[config.mk]
export PLATFORM = asap7
export DESIGN_NAME = deal_sequencer
export DESIGN_NICKNAME = d
export VERILOG_FILES = /design/src/rtl/deal_sequencer.sv
export SDC_FILE = /design/constraint.sdc
export NUM_CORES = 1
export LEC_CHECK = 0
export ABC_AREA = 1
export BUFFER_PORTS_ARGS = -buffer_cell BUFx3_ASAP7_75t_R
export CAP_MARGIN = 20
export CORE_ASPECT_RATIO = 1.2
export CORE_MARGIN = 1.5
export CORE_UTILIZATION = 61
export CORNER = WC
export DETAILED_ROUTE_END_ITERATION = 12
export GPL_ROUTABILITY_DRIVEN = 0
export PLACE_DENSITY = 0.86
export REMOVE_ABC_BUFFERS = 1
export SLEW_MARGIN = 20
export SYNTH_ARGS = -nofsm -noshare
export SYNTH_HDL_FRONTEND = slang
export SYNTH_SLANG_ARGS = --single-unit
[constraint.sdc]
# times in ps, capacitances in fF
create_clock -name clk -period 870 [get_ports clk]
set_clock_uncertainty 10 [all_clocks]
set_input_delay 174 -clock clk [delete_from_list [all_inputs] [get_ports clk]]
set_output_delay 174 -clock clk [all_outputs]
set_load 5 [all_outputs]
[src/rtl/deal_sequencer.sv]
// deal_sequencer: starts the shuffler for each hand, then serves per-street deal
// requests (hole, flop, turn, river). It reads the shuffled deck in order, burns
// one card before each board street, and writes every dealt card into its slot.
// All strobes and data outputs are registered. ready and deal_done are decoded
// straight from the state register.
module deal_sequencer #(
  parameter int CARD_W    = 6,
  parameter int DECK_SIZE = 52,
  parameter int ADDR_W    = 6
) (
  input  logic              clk,
  input  logic              reset,
  input  logic              new_hand,
  input  logic              first_player,
  input  logic              deal_req,
  input  logic [1:0]        deal_stage,
  output logic              shuffle_start,
  input  logic              shuffle_done,
  output logic              rd_en,
  output logic [ADDR_W-1:0] rd_addr,
  input  logic [CARD_W-1:0] rd_data,
  output logic              card_wr_en,
  output logic [3:0]        card_wr_slot,
  output logic [CARD_W-1:0] card_wr_data,
  output logic              ready,
  output logic              deal_done,
  output logic              deal_err
);

  typedef enum logic [2:0] {IDLE, SHUFFLE, READY, DEAL, DONE} state_t;

  // The deck address must be able to reach every card in the deck.
  if ((2 ** ADDR_W) < DECK_SIZE) begin : g_addr_w_check
    $error("deal_sequencer: ADDR_W too narrow for DECK_SIZE");
  end

  state_t              state, state_n;
  logic [ADDR_W-1:0]   ptr, ptr_n;
  logic [1:0]          exp_stage, exp_stage_n;
  logic                river_done, river_done_n;
  logic [1:0]          stage_q, stage_n;
  logic                fp_q, fp_n;
  logic [1:0]          rd_idx, rd_idx_n;
  logic                start_q, start_n;
  logic                rd_en_q, rd_en_n;
  logic [ADDR_W-1:0]   rd_addr_q, rd_addr_n;
  logic                wr_en_q, wr_en_n;
  logic [3:0]          wr_slot_q, wr_slot_n;
  logic [CARD_W-1:0]   wr_data_q, wr_data_n;
  logic                err_q, err_n;
  logic                accept;
  logic [ADDR_W-1:0]   burn;

  // Index of the last card read for a street (4, 3, 1, 1 cards).
  function automatic logic [1:0] last_idx_of(input logic [1:0] stage);
    case (stage)
      2'd0:    last_idx_of = 2'd3;
      2'd1:    last_idx_of = 2'd2;
      default: last_idx_of = 2'd0;
    endcase
  endfunction

  // Slot for the idx-th card of a street. Hole cards alternate between the
  // players starting with first_player; card 0 of both players comes first.
  function automatic logic [3:0] slot_of(input logic [1:0] stage, input logic fp,
                                         input logic [1:0] idx);
    case (stage)
      2'd0:    slot_of = {2'b00, idx[0] ^ fp, idx[1]};
      2'd1:    slot_of = 4'd4 + {2'b00, idx};
      2'd2:    slot_of = 4'd7;
      default: slot_of = 4'd8;
    endcase
  endfunction

  // Next-state, deck pointer and registered-output computation.
  always_comb begin
    state_n      = state;
    ptr_n        = ptr;
    exp_stage_n  = exp_stage;
    river_done_n = river_done;
    stage_n      = stage_q;
    fp_n         = fp_q;
    rd_idx_n     = rd_idx;
    start_n      = 1'b0;
    rd_en_n      = 1'b0;
    rd_addr_n    = '0;
    wr_en_n      = 1'b0;
    wr_slot_n    = 4'd0;
    wr_data_n    = '0;
    err_n        = 1'b0;
    accept       = (state == READY) && deal_req && (deal_stage == exp_stage) && !river_done;
    burn         = (deal_stage != 2'd0) ? ADDR_W'(1) : ADDR_W'(0);

    if (new_hand) begin
      state_n = SHUFFLE;
      start_n = 1'b1;
    end else begin
      if (rd_en_q) begin
        wr_en_n   = 1'b1;
        wr_slot_n = slot_of(stage_q, fp_q, rd_idx);
        wr_data_n = rd_data;
      end
      if (deal_req && !accept) begin
        err_n = 1'b1;
      end
      case (state)
        IDLE: begin
        end
        SHUFFLE: begin
          if (shuffle_done) begin
            state_n      = READY;
            ptr_n        = '0;
            exp_stage_n  = 2'd0;
            river_done_n = 1'b0;
          end
        end
        READY: begin
          if (accept) begin
            state_n   = DEAL;
            stage_n   = deal_stage;
            fp_n      = first_player;
            rd_idx_n  = 2'd0;
            rd_en_n   = 1'b1;
            rd_addr_n = ptr + burn;
            ptr_n     = ptr + burn + ADDR_W'(1);
          end
        end
        DEAL: begin
          if (rd_idx == last_idx_of(stage_q)) begin
            state_n = DONE;
          end else begin
            rd_en_n   = 1'b1;
            rd_addr_n = ptr;
            ptr_n     = ptr + ADDR_W'(1);
            rd_idx_n  = rd_idx + 2'd1;
          end
        end
        DONE: begin
          state_n = READY;
          if (stage_q == 2'd3) begin
            river_done_n = 1'b1;
          end else begin
            exp_stage_n = exp_stage + 2'd1;
          end
        end
        default: state_n = IDLE;
      endcase
    end
  end

  // State, deal bookkeeping and output registers.
  always_ff @(posedge clk) begin
    if (reset) begin
      state      <= IDLE;
      ptr        <= '0;
      exp_stage  <= 2'd0;
      river_done <= 1'b0;
      stage_q    <= 2'd0;
      fp_q       <= 1'b0;
      rd_idx     <= 2'd0;
      start_q    <= 1'b0;
      rd_en_q    <= 1'b0;
      rd_addr_q  <= '0;
      wr_en_q    <= 1'b0;
      wr_slot_q  <= 4'd0;
      wr_data_q  <= '0;
      err_q      <= 1'b0;
    end else begin
      state      <= state_n;
      ptr        <= ptr_n;
      exp_stage  <= exp_stage_n;
      river_done <= river_done_n;
      stage_q    <= stage_n;
      fp_q       <= fp_n;
      rd_idx     <= rd_idx_n;
      start_q    <= start_n;
      rd_en_q    <= rd_en_n;
      rd_addr_q  <= rd_addr_n;
      wr_en_q    <= wr_en_n;
      wr_slot_q  <= wr_slot_n;
      wr_data_q  <= wr_data_n;
      err_q      <= err_n;
    end
  end

  assign shuffle_start = start_q;
  assign rd_en         = rd_en_q;
  assign rd_addr       = rd_addr_q;
  assign card_wr_en    = wr_en_q;
  assign card_wr_slot  = wr_slot_q;
  assign card_wr_data  = wr_data_q;
  assign ready         = (state == READY);
  assign deal_done     = (state == DONE);
  assign deal_err      = err_q;

endmodule
Word level (Yosys, flattened, before mapping)
Index checks and enable logic that the tools add are counted.

Register bits: 37. Input bits: 14. Output and inout bits: 22. Word-level logic and storage cells: 97.

Add/sub/neg operators: 6. Eq/ne operators: 19. Multiplexer cells: 32. Bitwise gates (word level): 4. Reduce and logical (&&, ||, !) cells: 21.

Operator list (number): $mux W6 (5); $reduce_and A4 Y1 (5); $pmux W6 S3 (1); $pmux W3 S5 (1); $add A6 B1 Y6 const B (2); $mux W2 (6); $pmux W2 S2 (3); $pmux W4 S3 (1); $pmux W6 S2 (1); $ne A2 B2 Y1 const B (5); $mux W1 (9); $mux W3 (3); $add A6 B1 Y6 (1); $eq A3 B2 Y1 const B (2); $ne A3 B3 Y1 const B (2); $reduce_bool A2 Y1 (3); $reduce_and A5 Y1 (1); $add A2 B1 Y2 const B (2); $add A3 B2 Y4 const A (1); $eq A2 B2 Y1 (2); $eq A2 B2 Y1 const B (2); $logic_and A1 B1 Y1 (4); $ne A2 B1 Y1 const B (2); $pmux W1 S2 (2); 13 further kinds (16).

Logic depth before layout (Yosys ltp)
Gate-level depths: netlist of run 1.

Depth after elaboration: 8. Mapped depth: 12. Mapped depth without buffers: 11.

Worst setup path after synthesis of run 1
OpenSTA, ideal clock, no wires.

Kind: input port to flip-flop. Start: input deal_stage[1]. End: register ptr[3]. Library setup time: 29.9 ps. Arrival: 454.1 ps. Required time: 830.1 ps. Setup slack: 376.0 ps. Cell stages on the path: 10. Buffers on the path: 0. Cells stage by stage: INVx1 AOI21x1 NAND2x1 AOI21x1 OAI21x1 NOR2x2 NAND2x1 INVx1 OR3x1 AOI21x1.

Longest elaborated chain between the ends: 6. Elaborated cells between the ends (all ways): 11. Those cells by class: add/sub (2); eq/ne (2); mux (3); reduce/logical (4).

Ends and longest elaborated chain: from (decl) (RTL line 16) `input logic [1:0] deal_stage,`; $reduce_bool A2 Y1 (RTL line 92) `burn = (deal_stage != 2'd0) ? ADDR_W'(1) : ADDR_W'(0);`; $mux W1 (RTL line 92); $add A6 B1 Y6 (2 in a row) (RTL line 125) `ptr_n = ptr + burn + ADDR_W'(1);`; $mux W6 (RTL line 118) `if (accept) begin`; $pmux W6 S3 (RTL line 106) `case (state)`; to (signal assigned) (RTL line 170) `ptr <= ptr_n;`; to (decl) (RTL line 38) `logic [ADDR_W-1:0] ptr, ptr_n;`.

Several ways; a longest one is shown, not always the timed one. The select of a mux whose other input is x is not followed. A chain may end at the register's enable or synchronous reset.

Worst setup path after layout of run 1
Start: register state[0]. End: output deal_done.

Longest elaborated chain between the ends: 1.

Ends and longest elaborated chain: from (decl) (RTL line 37) `state_t state, state_n;`; from (signal assigned) (RTL line 169) `state <= state_n;`; $eq A3 B3 Y1 (RTL line 193) `assign deal_done = (state == DONE);`; to (decl) (RTL line 26) `output logic deal_done,`.

Every way passes these cells.

==> results of run 1 <==
[per-stage QoR]
stage | hold WS (ps) | worst slack, ps | utilization (%) | std cells | total power, mW
6_report | 89.8 | 329 | 72.1 | 347 | 0.0788
5_1_grt | 89.1 | 311 | 72.1 | 347 | 0.0812
4_1_cts | 90.0 | 332 | 72.1 | 347 | 0.0792
3_5_place_dp | 90.9 | 315 | 70.1 | 339 | 0.0512
3_3_place_gp | 90.0 | 322 | 70.1 | 339 | 0.0511
2_1_floorplan | 86.3 | 372 | - | 248 | 0.0486
[worst max-delay path: stages, from the launching register on]
cell      delay, ps
DFFHQNx1        119
AND2x2           56
NAND2x1          21
INVx1            33
BUFx3            46
[area by class of cell]
| type | instances | area (sq um) | area share (%) |
|---|---|---|---|
| multi-input combinational | 155 | 16.0 | 45.6 |
| sequential | 37 | 10.8 | 30.8 |
| timing repair buffer | 35 | 3.06 | 8.74 |
| inverter | 56 | 2.58 | 7.36 |
| tap | 56 | 1.63 | 4.66 |
| clock buffer | 7 | 0.919 | 2.62 |
| clock inverter | 1 | 0.0729 | 0.208 |
[synth_stat cells, drive strengths merged]
cell type / instances / area [sq um]
AND2: 13 / 1.20
AND3: 23 / 2.13
AND4: 1 / 0.102
AO21: 11 / 0.962
AOI21: 15 / 1.75
AOI211: 1 / 0.175
BUF: 12 / 1.05
DFFHQN: 37 / 10.8
INV: 56 / 2.58
NAND2: 23 / 2.25
NAND3: 2 / 0.321
NOR2: 23 / 2.07
NOR3: 1 / 0.160
OA21: 10 / 1.02
OA211: 5 / 0.583
OAI21: 14 / 1.63
OR2: 1 / 0.0875
OR3: 5 / 0.437
XNOR2: 1 / 0.160
XOR2: 6 / 0.962
[state kept, by name, summed over array words and instances, names as in the netlist]
signal,cells
fp_q,1
rd_addr,6
exp_stage,2
stage_q,2
rd_en,1
card_wr_slot,4
card_wr_data,6
ptr,6
card_wr_en,1
state,3
rd_idx,2
deal_err,1
river_done,1
shuffle_start,1
[worst paths after layout]
path         startpoint   endpoint  cells after the start
min              ptr[5]     ptr[5]                      3
min reg2reg      ptr[5]     ptr[5]                      3
max reg2reg    state[0]     ptr[3]                      9
max            state[0]  deal_done                      4
[cells by family after synthesis]
group           synth area share, %
xor+xnor                       3.69
compound gates                 20.1
flops                          35.5
buf+inv                        11.9
simple gates                   28.8
[metal layers]
layer / GRT usage, % / wire [microns] / up-vias
M4: 1.62 / 35 / 17
M3: 14.0 / 253 / 85
M2: 13.4 / 206 / 1073
M5: 2.11 / 16 / 0
M7: 0 / 0 / -
M1: - / - / 866
M6: 0 / 0 / 0
[power groups by stage]
stage	registers, mW	clock network (mW)	logic (mW)
3_5_place_dp	0.0424	0	0.00886
2_1_floorplan	0.0423	0	0.00633
4_1_cts	0.0406	0.0297	0.00890
5_1_grt	0.0407	0.0312	0.00928
3_3_place_gp	0.0424	0	0.00876
6_report	0.0406	0.0293	0.00889
==> PnR_summary.wiki, run 1 <==
{| class="wikitable"
! Metric !! Value
|-
| Worst path arrival time || 357 ps
|-
| Critical Path Fanout Max || 5
|-
| Post-synth cell types || 28
|-
| Sw Ratio || 24.5%
|-
| Routed wire length per instance || 1.48 microns
|-
| DRC violation count after routing || 0
|-
| Boundary pin count || 36
|-
| Net count of the finished layout || 304
|-
| Most common cell after layout, fill and taps aside || INVx1
|-
| Relative max-transition margin || 55.9%
|-
| Setup TNS || 0 ps
|-
| Placed cell areas || 34.1 sq um
|-
| Remaining Overflow, GRT || 0
|-
| Area delta synth->final || 15.2%
|-
| CTS root buffer || BUFx2
|-
| Die Y || 10.7 microns
|-
| Commonest cells after routing, fill and taps aside || INVx1, DFFHQNx1, BUFx3
|-
| Antenna diode count || 0
|-
| HPWL Detailed || 410 microns
|-
| Static leakage power || 493 nW
|-
| Int Pwr || 59.0 uW
|-
| Row cnt || 28
|-
| Filler cells || 273
|-
| Outcome || complete, no violations
|-
| YS warnings || 1
|-
| Critical Path End Type || output pin
|-
| Flip-flop and latch count after synthesis || 37
|-
| Max-slew violation total from the final report || 0
|-
| Total via count in the routed design || 2041
|-
| Final critical delay including setup and external delays || 541 ps
|-
| Post-synth design cell area || 30.4 sq um
|-
| Via density per instance || 5.88
|-
| Source-to-sink clock delay at the later pin of the worst-skew pair || 81 ps
|-
| Number of clock buffers inserted by TritonCTS || 5
|-
| Worst IR Drop VDD || 938 uV
|-
| Total global routing track utilization || 6.45%
|-
| Die Area || 101 sq um
|-
| Via count of the first global-routing pass || 1957
|-
| Final period util || 62.2%
|-
| Kind of critical path || flop to output pin
|-
| Die width || 9.45 microns
|-
| Per-instance average area after synthesis || 0.117 sq um
|-
| Flop pwr share || 51.5%
|-
| Share of layout cells above drive strength 1 || 31.6%
|-
| Finish-stage setup viols || 0
|-
| Sequential share of the synthesized area || 35.5%
|-
| DRT antenna net count || 0
|-
| First drt pass iteration count || 2
|-
| Gate count after technology mapping || 260
|-
| Critical Path RT || 686 ps
|-
| Post-route cell area || 35.1 sq um
|-
| Class of the tightest hold or removal check || flop to flop
|-
| Number of hold violations in the final report || 0
|-
| CTS clock-pin slew for the worst setup and hold paths || 58 ps
|-
| Startpoint kind of the worst setup timing path || flop
|-
| Top achievable clock speed || 1.85 GHz
|-
| Unrepaired setup endpoints after global routing || false
|-
| 1st-iter DRT viols || 21
|-
| Number of buffers added on ports || 35
|-
| TritonCTS clock tree || built
|-
| Maximum buffer depth of the clock tree || 2
|-
| Core Footprint || 48.6 sq um
|-
| Worst-case register-to-register setup slack || 333 ps
|-
| Number of buffers added for setup after CTS || 0
|-
| Pin slew with the least headroom to its limit || 141 ps
|-
| Global-route wire length before repair || 844 microns
|-
| Net switching component of the power || 19.3 uW
|-
| Hold bufs inserted after CTS || 0
|-
| Power per cell area || 2250 mW/mm^2
|-
| Clock net sink count || 37
|-
| Clk network pwr share || 37.2%
|-
| H-tree depth || 2
|-
| Total wirelength of the detailed-routed design || 512 microns
|-
| Post-cts sizing count || 0
|-
| Combinational Power Share || 11.3%
|-
| # Max-Cap Violations || 0
|-
| Maximum number of pins on one net before global-route repair || 13
|-
| Initial Util || 62.6%
|}
No activity file was read; power rests on OpenSTA's default activity.
==> run 2: changes to the inputs <==
--- a/config.mk
+++ b/config.mk
@@ -10,11 +10,11 @@
 export CAP_MARGIN = 20
 export CORE_ASPECT_RATIO = 1.2
 export CORE_MARGIN = 1.5
-export CORE_UTILIZATION = 61
+export CORE_UTILIZATION = 52
 export CORNER = WC
 export DETAILED_ROUTE_END_ITERATION = 12
 export GPL_ROUTABILITY_DRIVEN = 0
-export PLACE_DENSITY = 0.86
+export PLACE_DENSITY = 0.78
 export REMOVE_ABC_BUFFERS = 1
 export SLEW_MARGIN = 20
 export SYNTH_ARGS = -nofsm -noshare
==> constraint.sdc (replaced) <==
# times in ps, capacitances in fF
create_clock -name clk -period 480 [get_ports clk]
set_clock_uncertainty 10 [all_clocks]
set_input_delay 96 -clock clk [delete_from_list [all_inputs] [get_ports clk]]
set_output_delay 96 -clock clk [all_outputs]
set_load 5 [all_outputs]
==> run 2 against run 1 <==
Against the previous run: routed wire length shrank 0.78%; sequential share of layout area shrank 1.2 points; hold slack lost 72 ps; global-route usage shrank 0.60 points; utilization shrank 7.6 points; worst setup slack lost 310 ps; combinational power grew 95%; flip-flop and latch count is the same.
==> PnR_summary.wiki, run 2 (synthesis gave the netlist of run 1 again) <==
{| class="wikitable"
! Metric !! Value
|-
| Maximum number of pins on one net before global-route repair || 13 (unchanged)
|-
| Core Footprint || 56.4 sq um (was 48.6 sq um)
|-
| Net count of the finished layout || 320 (was 304)
|-
| HPWL Detailed || 424 microns (was 410 microns)
|-
| Static leakage power || 522 nW (was 493 nW)
|-
| First drt pass iteration count || 2 (unchanged)
|-
| Via density per instance || 5.58 (was 5.88)
|-
| Global-route wire length before repair || 862 microns (was 844 microns)
|-
| Total global routing track utilization || 5.85% (was 6.45%)
|-
| Critical Path End Type || output pin (unchanged)
|-
| Total via count in the routed design || 2047 (was 2041)
|-
| Top achievable clock speed || 2.16 GHz
|-
| DRC violation count after routing || 0 (unchanged)
|-
| Clock net sink count || 37 (unchanged)
|-
| TritonCTS clock tree || built (unchanged)
|-
| Combinational Power Share || 12.0% (was 11.3%)
|-
| Maximum buffer depth of the clock tree || 2 (unchanged)
|-
| Remaining Overflow, GRT || 0 (unchanged)
|-
| Hold bufs inserted after CTS || 0 (unchanged)
|-
| Total wirelength of the detailed-routed design || 508 microns (was 512 microns)
|-
| CTS root buffer || BUFx2 (unchanged)
|-
| Hold slack || 18.2 ps (was 89.8 ps)
|-
| 1st-iter DRT viols || 22 (was 21)
|-
| Relative max-transition margin || 61.8% (was 55.9%)
|-
| # Max-Cap Violations || 0 (unchanged)
|-
| Sw Ratio || 24.5% (about the same)
|-
| Max-slew violation total from the final report || 0 (unchanged)
|-
| Pin slew with the least headroom to its limit || 122 ps (was 141 ps)
|-
| Number of hold violations in the final report || 0 (unchanged)
|-
| Critical Path Fanout Max || 4 (was 5)
|-
| Worst path arrival time || 357 ps (about the same)
|-
| Boundary pin count || 36 (unchanged)
|-
| Area delta synth->final || 19.8% (was 15.2%)
|-
| Worst-case setup margin in the final layout || 16.7 ps (was 329 ps)
|-
| Die Area || 114 sq um (was 101 sq um)
|-
| Final critical delay including setup and external delays || 463 ps
|-
| Filler cells || 302 (was 273)
|-
| Post-placement worst setup slack || 3.34 ps (was 315 ps)
|-
| Outcome || complete, no violations (unchanged)
|-
| Antenna diode count || 0 (unchanged)
|-
| Number of clock buffers inserted by TritonCTS || 5 (unchanged)
|-
| Setup TNS || 0 ps (unchanged)
|-
| Routed wire length per instance || 1.38 microns (was 1.48 microns)
|-
| Class of the tightest hold or removal check || input pin to flop (was flop to flop)
|-
| Die Y || 11.4 microns (was 10.7 microns)
|-
| Share of layout cells above drive strength 1 || 36.2% (was 31.6%)
|-
| Worst IR Drop VDD || 1630 uV (was 938 uV)
|-
| DRT antenna net count || 0 (unchanged)
|-
| CTS clock-pin slew for the worst setup and hold paths || 59 ps (was 58 ps)
|-
| Number of buffers added on ports || 35 (unchanged)
|-
| Flop pwr share || 50.9% (was 51.5%)
|-
| Critical Path RT || 374 ps (was 686 ps)
|-
| Initial Util || 53.9% (was 62.6%)
|-
| Power per cell area || 3940 mW/mm^2 (was 2250 mW/mm^2)
|-
| Source-to-sink clock delay at the later pin of the worst-skew pair || 80 ps (was 81 ps)
|-
| Finish-stage setup viols || 0 (unchanged)
|-
| Most common cell after layout, fill and taps aside || INVx1 (unchanged)
|-
| Kind of critical path || flop to output pin (unchanged)
|-
| Final period util || 96.5%
|-
| Clk network pwr share || 37.0% (was 37.2%)
|-
| Commonest cells after routing, fill and taps aside || INVx1, DFFHQNx1, BUFx3 (unchanged)
|-
| Row cnt || 30 (was 28)
|-
| H-tree depth || 2 (unchanged)
|-
| Via count of the first global-routing pass || 2003 (was 1957)
|-
| Startpoint kind of the worst setup timing path || flop (unchanged)
|-
| Net switching component of the power || 35.2 uW (was 19.3 uW)
|-
| Die width || 9.98 microns (was 9.45 microns)
|-
| Int Pwr || 108 uW (was 59.0 uW)
|}
run 2: cell count changes in the layout (fill, tap and decap cells not counted), sizes merged:
cell | previous run | this run
BUF | 42 | 58
run 2: worst max-delay path, stage by stage (launching register included):
cell	delay, ps
DFFHQNx1	103
BUFx2	48
AND2x2	38
NAND2x1	24
INVx2	24
BUFx3	40
run 2: area by class of cell:
type / count / area, sq um / area share [%]
multi-input cells: 155 / 16.1 / 44.1
flip-flops and latches: 37 / 10.8 / 29.6
repair buffers: 51 / 4.23 / 11.6
inverters: 56 / 2.60 / 7.13
well taps: 60 / 1.75 / 4.80
clock buffers: 7 / 0.919 / 2.52
clock inverters: 1 / 0.0729 / 0.200
run 2: routing by layer:
layer / global-route usage [%] / vias up / routed length (microns)
M1: - / 898 / -
M2: 12.2 / 1041 / 204
M3: 12.5 / 87 / 247
M4: 1.61 / 21 / 39
M5: 2.00 / 0 / 17
M6: 0 / 0 / 0
M7: 0 / - / 0
run 2: metrics by stage:
step	instances	power (mW)	area [sq um]	utilization [%]
6_report	367	0.144	36.4	64.5
3_3_place_gp	358	0.0935	35.3	62.5
2_1_floorplan	248	0.0878	29.4	-
4_1_cts	366	0.145	36.3	64.3
3_5_place_dp	358	0.0935	35.3	62.5
5_1_grt	367	0.147	36.4	64.5
run 2: power by group through the flow:
stage               sequential [mW]  combinational [mW]  clock, mW
detailed placement           0.0763              0.0173          0
floorplan                    0.0766              0.0112          0
global route                 0.0733              0.0181     0.0560
finish                       0.0731              0.0173     0.0532
CTS                          0.0732              0.0173     0.0541
global placement             0.0763              0.0172          0
run 2: timing repair:
item | in CTS | in global routing
resized for setup | 0 | 3
hold endpoints to repair | 0 | 0
endpoints found under the setup margin | 0 | 4
setup buffers | 0 | 1
run 2: path summary, 6_finish.rpt:
check	from	end	slack [ps]	depth (start not counted)
setup / recovery	state[0]	deal_done	17	5
hold / removal	rd_data[4]	card_wr_data[4]	18	2
setup reg to reg	state[1]	ptr[3]	21	10
hold reg to reg	stage_q[0]	card_wr_slot[2]	88	2
